File: config.mk
export PLATFORM = asap7
export DESIGN_NAME = fifo_pkt_drain
export DESIGN_NICKNAME = d
export VERILOG_FILES = /design/src/rtl/fifo_pkt_drain.sv
export SDC_FILE = /design/constraint.sdc
export NUM_CORES = 1
export LEC_CHECK = 0
export BUFFER_PORTS_ARGS = -buffer_cell BUFx4_ASAP7_75t_R
export CORE_ASPECT_RATIO = 1.75
export CORE_MARGIN = 1.2
export CORE_UTILIZATION = 49
export CORNER = TC
export CTS_CLUSTER_SIZE = 28
export DETAILED_ROUTE_END_ITERATION = 16
export PLACE_DENSITY_LB_ADDON = 0.2
export SYNTH_ARGS = -nofsm -noshare
export SYNTH_HDL_FRONTEND = slang
export SYNTH_SLANG_ARGS = --single-unit
File: constraint.sdc
# times in ps, capacitances in fF
create_clock -name clk -period 280 [get_ports clk]
set_clock_uncertainty 15 [all_clocks]
set_input_delay 28 -clock clk [delete_from_list [all_inputs] [get_ports clk]]
set_output_delay 28 -clock clk [all_outputs]
set_load 1 [all_outputs]
File: src/rtl/fifo_pkt_drain.sv
// Drains a show-ahead FIFO onto a valid/ready stream as fixed-length sop/eop packets, with an idle gap after each packet.
// Optional macro FIFO_PKT_DRAIN_PARITY_EN adds the out_parity output.
module fifo_pkt_drain #(
    parameter int FIFO_WIDTH = 2,
    parameter int PKT_LEN    = 4,
    parameter int GAP_CYCLES = 2,
    parameter int CNT_WIDTH  = 16
) (
    input  logic                  clk,
    input  logic                  reset,
    input  logic                  enable,
    input  logic                  fifo_empty,
    input  logic [FIFO_WIDTH-1:0] fifo_rd_data,
    output logic                  fifo_rd_en,
    output logic                  out_valid,
    input  logic                  out_ready,
    output logic [FIFO_WIDTH-1:0] out_data,
    output logic                  out_sop,
    output logic                  out_eop,
    output logic                  busy,
    output logic [CNT_WIDTH-1:0]  words_sent
`ifdef FIFO_PKT_DRAIN_PARITY_EN
   ,output logic                  out_parity
`endif
);
    // state  | meaning
    // IDLE   | between packets; a pop here (enable=1) starts a packet
    // STREAM | inside a packet; pops continue regardless of enable
    // GAP    | forced idle after the eop word, gap_cnt counts down to 0

    localparam int WW = (PKT_LEN > 1) ? $clog2(PKT_LEN) : 1;
    localparam int GW = (GAP_CYCLES > 1) ? $clog2(GAP_CYCLES) : 1;
    localparam logic [WW-1:0] WORD_LAST = WW'(PKT_LEN - 1);
    localparam logic [GW-1:0] GAP_LOAD  = GW'((GAP_CYCLES > 0) ? GAP_CYCLES - 1 : 0);
    localparam logic [CNT_WIDTH-1:0] CNT_MAX = '1;

    typedef enum logic [1:0] {IDLE, STREAM, GAP} state_t;

    state_t          state;
    logic [WW-1:0]   word_cnt;
    logic [GW-1:0]   gap_cnt;
    logic            space;
    logic            pop;
    logic            last_word;

    assign space      = !out_valid || out_ready;
    assign pop        = reset && !fifo_empty && space &&
                        ((state == STREAM) || ((state == IDLE) && enable));
    assign fifo_rd_en = pop;
    assign last_word  = (word_cnt == WORD_LAST);
    assign busy       = (state != IDLE) || out_valid;

    always_ff @(posedge clk or negedge reset) begin
        if (!reset) begin
            state      <= IDLE;
            word_cnt   <= '0;
            gap_cnt    <= '0;
            out_valid  <= 1'b0;
            out_data   <= '0;
            out_sop    <= 1'b0;
            out_eop    <= 1'b0;
            words_sent <= '0;
`ifdef FIFO_PKT_DRAIN_PARITY_EN
            out_parity <= 1'b0;
`endif
        end else begin
            if (out_valid && out_ready && (words_sent != CNT_MAX))
                words_sent <= words_sent + CNT_WIDTH'(1);

            if (pop) begin
                out_data  <= fifo_rd_data;
                out_valid <= 1'b1;
                out_sop   <= (word_cnt == '0);
                out_eop   <= last_word;
`ifdef FIFO_PKT_DRAIN_PARITY_EN
                out_parity <= ^fifo_rd_data;
`endif
                if (last_word) begin
                    word_cnt <= '0;
                    if (GAP_CYCLES > 0) begin
                        state   <= GAP;
                        gap_cnt <= GAP_LOAD;
                    end else begin
                        state <= IDLE;
                    end
                end else begin
                    word_cnt <= word_cnt + WW'(1);
                    state    <= STREAM;
                end
            end else begin
                // Flags and data deliberately hold when the word drains.
                if (out_valid && out_ready)
                    out_valid <= 1'b0;
                if (state == GAP) begin
                    if (gap_cnt == '0)
                        state <= IDLE;
                    else
                        gap_cnt <= gap_cnt - GW'(1);
                end
            end
        end
    end

endmodule

-- After elaboration in Yosys (flattened, before gate mapping)
Index checks and enable logic that the tools add are counted.
- word-level logic and storage cells: 46
- output and inout bits: 23
- bits in registers: 26
- input port bits: 7
- add/sub/neg operators: 3
- eq/ne operators: 6
- mux-type cells: 11
- reductions and logical operators: 18
- operators with widths (operator ; count):
    adder 16 x 1 -> 16 bit, second input constant ; 1
    != test 16 bit, second input constant ; 1
    two-way mux 2 bit ; 5
    logical AND 1 bit ; 6
    two-way mux 1 bit ; 6
    nonzero test 2 bit ; 3
    == test 2 bit, second input constant ; 2
    zero test 2 bit ; 2
    AND reduction 2 bit ; 2
    logical OR 1 bit ; 3
    adder 2 x 1 -> 2 bit, second input constant ; 1
    == test 2 x 1 -> 1 bit, second input constant ; 1
    zero test 1 bit ; 2
    != test 2 x 1 -> 1 bit, second input constant ; 1
    != test 2 bit, second input constant ; 1
    subtractor 1 bit, second input constant ; 1

-- Logic depth before layout (Yosys ltp)
Gate-level depths: netlist (run 1).
- depth in word-level cells: 6
- depth in mapped cells: 5

-- Worst setup path after synthesis (run 1)
Ideal clock, no wire load.
- path kind: register -> register
- start: register words_sent[6]
- end: register words_sent[1]
- library setup time: 28.6 ps
- path slack: 4.7 ps
- arrival time: 231.6 ps
- data required time: 236.4 ps
- stages on the path, launching flop included: 5
- path buffers: 0
- cell sequence: DFFASRHQNx1 > OR5x1 > OR5x1 > AND3x2 > XNOR2x1
- longest elaborated chain between the ends: 2
- ends and longest elaborated chain (element ; RTL line ; text):
    start, declared ; 21 ; output logic [CNT_WIDTH-1:0] words_sent
    start signal, assigned ; 68 ; words_sent <= words_sent + CNT_WIDTH'(1);
    != test 16 bit ; 67 ; if (out_valid && out_ready && (words_sent != CNT_MAX))
    logical AND 1 bit ; 67 ;
No other way between the ends.
A chain may end at the register's enable or synchronous reset.

-- Final worst setup path (run 1)
Ends and elaborated chain as after synthesis.

==> impl_metrics.yaml, run 1 <==
routing:
  via_per_inst: 5.30
  wl_per_cell_um: 1.46
  num_vias: 1426
  drt_iter0_markers: 21
  final_antenna_net_count: 0
  route.detailed.drc: 0
  firstDrtPassIters: 2
  routed_wl_um: 393
global_routing:
  m2_usage_pct: 11.5
  grt_max_degree: 23
  grt_pass1_vias: 1478
  grt_pass1_wl_um: 646
  grt-ovfl-total: 0
  track_usage_pct: 6.61
  m3_usage_pct: 16.3
  grt.m4_usage_pct: 1.93
  busiest_layer: "M3"
timing:
  worstMarginPinSlew_ps: 67.1
  slew_headroom_pct: 79.0
  grt_setup_unrepaired: "yes"
  fmax_mhz: 3570
  post-route-period-util_pct: 100
  setup_viol: 1
  drv_slew: 0
  period_minus_slack_ps: 280
  finalHoldViolCount: 0
  fin_ws_ps: -0.229
power_and_ir_drop:
  p_leak_uw: 0.0192
  switching_share_pct: 33.8
  ir_drop_uv: 5280
  power.switching_uw: 170
  clockPowerShare_pct: 11.0
  seq_power_share_pct: 38.6
  combPwrFrac_pct: 50.3
  p_int_uw: 334
  powerDensity_nw_per_um2: 18400
setup_path:
  startpoint: "words_sent[6]"
  slowest_delay_ps: 69
  path_class: "reg -> reg"
  path_cells: "OR5x1 > OR5x1 > AND3x2 > XNOR2x1"
  crit_path_frequent_cell: "OR5x1"
  cpMaxStageDelayCell: "DFFASRHQNx1"
  cp.required_ps: 298
  cp_top_family: "simple AND/OR/NAND/NOR gates"
  path_max_fanout: 5
  start_kind: "flop"
  endpoint_kind: "flop"
  timing.rr.start: "words_sent[6]"
  cp.arrival_ps: 298
  cp_num_buf_inv: 0
die:
  dieArea_um2: 75.8
  fp.dieH_um: 10.7
  io_pins: 30
  initial_core_util_pct: 50.7
  core_um2: 37.6
  num_rows: 30
  die_w_um: 7.11
layout:
  register_area_um2: 9.86
  area_growth_pct: 43.9
  antenna_cells: 0
  mostFrequentLayoutCells: "BUFx4, INVx1, DFFASRHQNx1, TIEHIx1, BUFx3"
  instances_no_fill: 269
  multi_input_area_um2: 7.89
  fin_util_pct: 72.9
  layout_commonest_cell: "BUFx4"
  layout.nets: 217
  final_layout_size_suffix_gt1_share_pct: 36.4
  fillers: 186
placed_design:
  dp_cells: 253
  routabilityCongestion: 0.511
  io_buffers: 29
  post-dp-hpwl_um: 310
clock_network:
  root_buffer: "BUFx2"
  cts_max_level: 1
  clk_pin_slew_worst_paths_ps: 44
  cts_sinks: 26
  cts_inserted_buffers: 3
  tritoncts: "built"
  cts_buffer_depth: 2
  clock_latency_ps: 50
flow_run:
  maxCapViolations: 0
yosys:
  yosysWarnings: 1
  synthDistinctLibCells: 23
  ys_ff_latch: 26
  synth_area_um2: 19.1
  syn_avg_cell_area_um2: 0.151
  synth_flop_cell: "DFFASRHQNx1"
  synthArstFlopShare_pct: 100
  yosysSeqAreaShare_pct: 51.7
  synth_cells: 126
outcome:
  violations: "negative setup slack"
  outcome: "finished, violations left"
worst_hold_path:
  hp-class: "in -> async"
[logic make-up (layout without fill, tap and decap cells)]
logic type,after synthesis,after routing,synth area share [%]
AO/OA/AOI/OAI,14,14,7.88
XOR/XNOR,14,14,12.4
buffers and inverters,31,88,7.65
flip-flops,26,26,51.7
other,1,26,0.230
AND/OR/NAND/NOR,40,41,20.1
[path summary, 6_finish.rpt]
check	slack (ps)	end	cells after the start
min in group clk	8	out_valid	4
worst min-delay path	4	word_cnt[0]	4
worst min register to register	41	out_eop	1
worst max-delay path	-0.2	words_sent[1]	4
max in group asynchronous	209	out_data[1]	4
worst max register to register	-0.2	words_sent[1]	4
[cells in the mapped netlist, drive strengths merged, types with 2 or more instances]
| master | count | area share, % |
|---|---|---|
| INV | 30 | 6.9 |
| DFFASRHQN | 26 | 52 |
| XNOR2 | 14 | 12 |
| AND3 | 8 | 3.7 |
| OR4 | 8 | 4.3 |
| AO21 | 6 | 2.8 |
| OR3 | 6 | 2.8 |
| NAND2 | 4 | 1.8 |
| AND4 | 3 | 1.6 |
| NOR2 | 3 | 1.4 |
| OAI21 | 3 | 1.8 |
| OR2 | 3 | 1.4 |
| OR5 | 3 | 1.8 |
| AOI21 | 2 | 1.2 |
[through the flow]
step                setup TNS (ps)  setup slack, ps  instance area [um^2]  power (uW)  hold slack [ps]
CTS                              0            0.526                  27.1         501             3.60
floorplan                        0             4.74                  20.1         326            -8.16
global route                 -18.2            -4.95                  27.4         523             3.48
detailed placement               0             6.49                  25.9         439             14.4
finish                      -0.229           -0.229                  27.4         504             3.84
global placement                 0             10.1                  25.9         435             14.3
[routing by layer]
layer | wire [um] | vias up
M6 | 0 | 0
M2 | 119 | 792
M5 | 8 | 0
M1 | - | 537
M4 | 25 | 15
M7 | 0 | -
M3 | 238 | 82
[area by class of cell]
type / count / area share [%]
Sequential cell: 26 / 35.9
Clock buffer: 4 / 1.44
Timing Repair Buffer: 54 / 18.4
Multi-Input combinational cell: 69 / 28.8
Tap cell: 60 / 6.38
Inverter: 30 / 4.89
Tie cell: 26 / 4.15
[worst reg2reg max path: stages (launching register included)]
cell,delay [ps]
DFFASRHQNx1,69
OR5x1,67
OR5x1,66
AND3x2,32
XNOR2x1,13
[flip-flops by register name, indices dropped and copies added (netlist names)]
register	flops
words_sent	16
gap_cnt	1
out_data	2
out_valid	1
out_sop	1
out_eop	1
word_cnt	2
state	2
[timing repair]
item                                   4_1_cts  5_1_grt
setup buffers                                3        2
gates cloned                                 0        1
setup endpoints to repair                    1       13
hold buffers                                 6        0
gates resized for setup                      3        2
endpoints found under the hold margin       29        0
pin swaps                                    1        3
[power groups by stage]
stage / registers [uW] / logic [uW] / clock network, uW
floorplan: 207 / 119 / 0
global placement: 201 / 234 / 0
detailed placement: 202 / 237 / 0
CTS: 195 / 250 / 55.8
global route: 198 / 266 / 58.8
finish: 195 / 254 / 55.7
Power figures use the tool's default switching activity.
==> inputs of run 2 (changes only) <==
--- a/config.mk
+++ b/config.mk
@@ -6,8 +6,7 @@
 export NUM_CORES = 1
 export LEC_CHECK = 0
 export BUFFER_PORTS_ARGS = -buffer_cell BUFx4_ASAP7_75t_R
-export CORE_ASPECT_RATIO = 1.75
-export CORE_MARGIN = 1.2
+export CORE_ASPECT_RATIO = 1.1
 export CORE_UTILIZATION = 49
 export CORNER = TC
 export CTS_CLUSTER_SIZE = 28
==> run 2 against run 1 <==
  * Critical path depth unchanged
  * Worst hold slack improved by 0.59 ps
  * Flip-flop and latch count unchanged
  * The flow still finishes with violations (negative setup slack)
  * Highest routed layer unchanged
  * Combinational power about the same
  * Critical endpoint unchanged
  * Utilization increased by 1.2 points
  * Clock-buffer cell count unchanged
  * Global-route usage increased by 0.53 points
==> impl_metrics.yaml, run 2 (synthesis results as in run 1) <==
outcome:
  outcome: "finished, violations left"
  violations: "negative setup slack"
timing:
  setup_viol: 1
  period_minus_slack_ps: 280
  grt_setup_unrepaired: "yes"
  whs_ps: 4.43
  fmax_mhz: 3570
  post-route-period-util_pct: 100
  worstMarginPinSlew_ps: 63.3
  drv_slew: 0
  finalHoldViolCount: 0
  slew_headroom_pct: 80.2
  fin_ws_ps: -0.0577
clock_network:
  clk_pin_slew_worst_paths_ps: 44
  tritoncts: "built"
  root_buffer: "BUFx2"
  cts_inserted_buffers: 3
  cts_sinks: 26
  cts_buffer_depth: 2
  clock_latency_ps: 51
  cts_max_level: 1
routing:
  routed_wl_um: 368
  wl_per_cell_um: 1.44
  route.detailed.drc: 0
  dr_wl_m3_um: 200
  wl_m2_um: 112
  drt_iter0_markers: 12
  wl_m4_um: 38
  firstDrtPassIters: 2
  final_antenna_net_count: 0
  num_vias: 1366
  via_per_inst: 5.34
global_routing:
  grt.m4_usage_pct: 2.80
  grt_max_degree: 22
  grt-ovfl-total: 0
  m2_usage_pct: 13.8
  track_usage_pct: 7.14
  busiest_layer: "M3"
  grt_pass1_vias: 1362
  m3_usage_pct: 15.8
  grt_pass1_wl_um: 597
power_and_ir_drop:
  p_leak_uw: 0.0192
  power_uw: 506
  ir_drop_uv: 11200
  powerDensity_nw_per_um2: 18700
layout:
  final_layout_size_suffix_gt1_share_pct: 36.2
  mostFrequentLayoutCells: "BUFx4, INVx1, DFFASRHQNx1, TIEHIx1, BUFx3"
  fillers: 188
  area_growth_pct: 42.2
  largest_register: "words_sent"
  layout_commonest_cell: "BUFx4"
  antenna_cells: 0
  layout.nets: 218
  largest_register_ffs: 16
placed_design:
  post-dp-hpwl_um: 278
  dpl_worst_slack_ps: 7.12
  io_buffers: 29
  routabilityCongestion: 0.524
setup_path:
  endpoint_kind: "flop"
  path_class: "reg -> reg"
  path_max_fanout: 5
  worstRegToRegCells: 4
  startpoint: "words_sent[9]"
  cp.arrival_ps: 298
  start_kind: "flop"
  timing.rr.start: "words_sent[9]"
  cp.required_ps: 298
die:
  initial_core_util_pct: 52.1
  io_pins: 30
  dieArea_um2: 67.9
  die_w_um: 7.95
  core_um2: 36.6
  num_rows: 23
  fp.dieH_um: 8.54
flow_run:
  maxCapViolations: 0
worst_hold_path:
  hp-class: "in -> async"
## run 2: critical path, stage by stage (launching register included)
cell         delay, ps
DFFASRHQNx1         69
OR5x1               66
OR5x1               65
AND3x2              33
XNOR2x1             13
## run 2: what timing repair did
| action | CTS | global route |
|---|---|---|
| setup buffers | 4 | 3 |
| resized for setup | 2 | 2 |
| pin swaps | 1 | 1 |
| hold buffers | 6 | 0 |
| gates cloned | 0 | 1 |
| endpoints found under the hold margin | 29 | 0 |
| setup endpoints to repair | 1 | 16 |
## run 2: path summary, 6_finish.rpt
path / slack, ps / endpoint
max: -0.06 / words_sent[1]
min: 4 / out_eop
max reg2reg: -0.06 / words_sent[1]
min reg2reg: 39 / out_eop
max in group asynchronous: 211 / out_valid
min in group clk: 8 / out_valid
## run 2: final cells by class
cell class / instances / area, um^2 / area share [%]
inverter: 30 / 1.34 / 4.95
tie: 26 / 1.14 / 4.20
clock buffer: 4 / 0.394 / 1.45
sequential: 26 / 9.86 / 36.4
multi-input combinational: 69 / 7.87 / 29.1
timing repair buffer: 55 / 5.15 / 19.0
tap: 46 / 1.34 / 4.95
## run 2: power breakdown
part	switching, uW	internal [uW]	total (uW)
Sequential	26.8	166	193
Clock	32.8	23.1	55.9
Combinational	109	148	257
## run 2: stage by stage
stage	TNS (ps)	util [%]	instances	instance area [um^2]
2_1_floorplan	0	-	151	20.1
3_3_place_gp	0	69.6	238	25.4
3_5_place_dp	0	69.6	238	25.4
4_1_cts	0	73.0	252	26.7
5_1_grt	-9.02	74.1	256	27.1
6_report	-0.0577	74.1	256	27.1
## run 2: routing by layer
| layer | up-vias | part of all wire, % |
|---|---|---|
| M1 | 539 | - |
| M2 | 727 | 30 |
| M3 | 80 | 54 |
| M4 | 20 | 10 |
| M5 | 0 | 4.3 |
| M6 | 0 | 0 |
| M7 | - | 0 |
==> inputs of run 3 (changes only) <==
--- a/config.mk
+++ b/config.mk
@@ -5,13 +5,15 @@
 export SDC_FILE = /design/constraint.sdc
 export NUM_CORES = 1
 export LEC_CHECK = 0
+export ABC_AREA = 1
 export BUFFER_PORTS_ARGS = -buffer_cell BUFx4_ASAP7_75t_R
 export CORE_ASPECT_RATIO = 1.1
-export CORE_UTILIZATION = 49
+export CORE_UTILIZATION = 51
 export CORNER = TC
 export CTS_CLUSTER_SIZE = 28
 export DETAILED_ROUTE_END_ITERATION = 16
 export PLACE_DENSITY_LB_ADDON = 0.2
+export SETUP_SLACK_MARGIN = 5.0
 export SYNTH_ARGS = -nofsm -noshare
 export SYNTH_HDL_FRONTEND = slang
 export SYNTH_SLANG_ARGS = --single-unit
==> run 3 against run 2 <==
  * Die area grew 12%
  * Largest cell class is now multi-input combinational cells
  * Highest routed layer unchanged
  * The run ends with negative hold slack unresolved
  * Synthesized area up 21%
  * Final cell count grew 16%
  * Critical endpoint is now fifo_rd_en
==> impl_metrics.yaml, run 3 <==
setup_path:
  path_max_fanout: 3
  startpoint: "out_valid"
  slowest_delay_ps: 72
  path_class: "reg -> out"
  start_kind: "flop"
  cpMaxStageDelayCell: "DFFASRHQNx1"
  cp.arrival_ps: 225
  cp.required_ps: 237
  timing.rr.start: "out_valid"
  crit_path_frequent_cell: "INVx2"
  endpoint_kind: "output port"
  path_cells: "INVx2 > NAND2x1 > AND3x1 > NAND2x2 > INVx2 > BUFx6f"
placed_design:
  dpl_worst_slack_ps: 10.9
  dp_cells: 278
  io_buffers: 29
  post-dp-hpwl_um: 331
  routabilityCongestion: 0.505
power_and_ir_drop:
  powerDensity_nw_per_um2: 4890
  ir_drop_uv: 2070
  p_leak_uw: 0.0259
die:
  initial_core_util_pct: 53.8
  fp.dieH_um: 9.06
  dieArea_um2: 76.3
  io_pins: 30
  core_um2: 43.0
  die_w_um: 8.42
  num_rows: 25
yosys:
  synthSimpleGateAreaFrac_pct: 31.8
  yosysTopAreaCellShare_pct: 42.6
  syn_avg_cell_area_um2: 0.138
  synthTopCellsByCount: "INVx1, NAND2x1, DFFASRHQNx1, NOR2x1"
  yosysSeqAreaShare_pct: 42.6
  synth-xor-area-share_pct: 6.24
  synth_cells: 168
  synthTopCellsByArea: "DFFASRHQNx1, NAND2x1, NOR2x1, XOR2x2, INVx1"
  yosys.cell_count.top_type: "INVx1"
  synth_compound_area_share_pct: 11.7
  synthDistinctLibCells: 22
  synth_flop_cell: "DFFASRHQNx1"
  yosysWarnings: 1
  yosysTopAreaCell: "DFFASRHQNx1"
  synthArstFlopShare_pct: 100
  synth_fa_ha_area_share_pct: 0
  synth_comb_area_leader: "simple AND/OR/NAND/NOR gates"
  synth_area_um2: 23.1
  ys_ff_latch: 26
layout:
  antenna_cells: 0
  area_growth_pct: 33.9
  final_layout_size_suffix_gt1_share_pct: 35.5
  fillers: 239
  layout_commonest_cell: "INVx1"
  largest_register: "words_sent"
  mostFrequentLayoutCells: "INVx1, BUFx4, NAND2x1, DFFASRHQNx1, TIEHIx1"
  layout.nets: 256
  instances_no_fill: 298
  largest_register_ffs: 16
  fin_util_pct: 72.0
timing:
  post-route-period-util_pct: 95.7
  drv_slew: 0
  worstMarginPinSlew_ps: 79.1
  finalHoldViolCount: 3
  period_minus_slack_ps: 268
  setup_viol: 0
  whs_ps: -0.679
  grt_setup_unrepaired: "yes"
  slew_headroom_pct: 75.3
  fin_tns_setup_ps: 0
  fin_ws_ps: 12.1
  fmax_mhz: 3730
clock_network:
  clock_latency_ps: 52
  cts_sinks: 26
  cts_max_level: 1
  root_buffer: "BUFx2"
  cts_buffer_depth: 2
  clk_pin_slew_worst_paths_ps: 48
  cts_inserted_buffers: 3
  tritoncts: "built"
routing:
  firstDrtPassIters: 2
  via_per_inst: 5.40
  routed_wl_um: 409
  routed.top_layer: "M5"
  final_antenna_net_count: 0
  drt_iter0_markers: 32
  route.detailed.drc: 0
  wl_m4_um: 32
  wl_m2_um: 147
  wl_per_cell_um: 1.37
  num_vias: 1610
  dr_wl_m3_um: 215
global_routing:
  grt-ovfl-total: 0
  grt_pass1_wl_um: 709
  grt_max_degree: 27
  track_usage_pct: 7.38
  grt_pass1_vias: 1690
outcome:
  violations: "negative hold slack"
  outcome: "finished, violations left"
worst_hold_path:
  hp-class: "in -> async"
flow_run:
  maxCapViolations: 0
run 3: changes by cell type after synthesis, sizes merged, moves of 4 or more:
cell / change
NAND2: +27
NOR2: +23
XNOR2: -14
XOR2: +9
OR4: -8
AND3: -7
AOI21: +7
OAI21: +4
run 3: through the flow:
step,power [uW],cell area (um^2)
global placement,105,29.2
floorplan,95.4,24.2
CTS,151,30.2
detailed placement,105,29.2
global route,156,31.0
finish,151,31.0
run 3: worst paths after layout:
check,to,slack [ps],cells after the start
max,fifo_rd_en,12,6
min,words_sent[13],-0.7,3
max reg2reg,words_sent[9],15,7
min reg2reg,out_data[0],53,2
max in group asynchronous,words_sent[4],224,3
min in group clk,out_data[0],14,4
run 3: logic make-up after synthesis:
group	count (synthesis)
simple gates	73
buf+inv	35
other cells	1
flops	26
compound gates	24
xor+xnor	9
run 3: timing repair:
| action | CTS | global route |
|---|---|---|
| gates resized for setup | 1 | 4 |
| cloned | 0 | 0 |
| hold buffers | 5 | 0 |
| hold endpoints to repair | 28 | 0 |
| setup endpoints to repair | 1 | 4 |
| pin swaps | 3 | 3 |
| setup buffers | 5 | 7 |
run 3: worst max-delay path, delay by kind of cell (launching register included):
kind	cells	cell delay, ps
flops	1	72
simple gates	3	63
buf+inv	3	38
run 3: power breakdown:
group          switching (uW)  total, uW  internal [uW]  leakage (uW)
sequential               1.83       80.6           78.7       0.00450
clock                    35.0       47.7           12.7      0.000281
combinational            12.6       23.1           10.5        0.0211
total                    49.4        151            102        0.0259
run 3: final cells by class:
| cell class | count | area, um^2 | area share [%] |
|---|---|---|---|
| multi-input cells | 106 | 11.6 | 37.6 |
| flip-flops and latches | 26 | 9.86 | 31.8 |
| repair buffers | 53 | 5.09 | 16.4 |
| inverters | 33 | 1.49 | 4.80 |
| well taps | 50 | 1.46 | 4.71 |
| tie cells | 26 | 1.14 | 3.67 |
| clock buffers | 3 | 0.219 | 0.707 |
| clock inverters | 1 | 0.0729 | 0.236 |
run 3: per-layer routing:
layer | vias to the layer above | GRT usage (%)
M5 | 0 | 2.17
M7 | - | 0
M2 | 882 | 15.0
M6 | 0 | 0
M1 | 639 | -
M4 | 18 | 2.40
M3 | 71 | 16.1
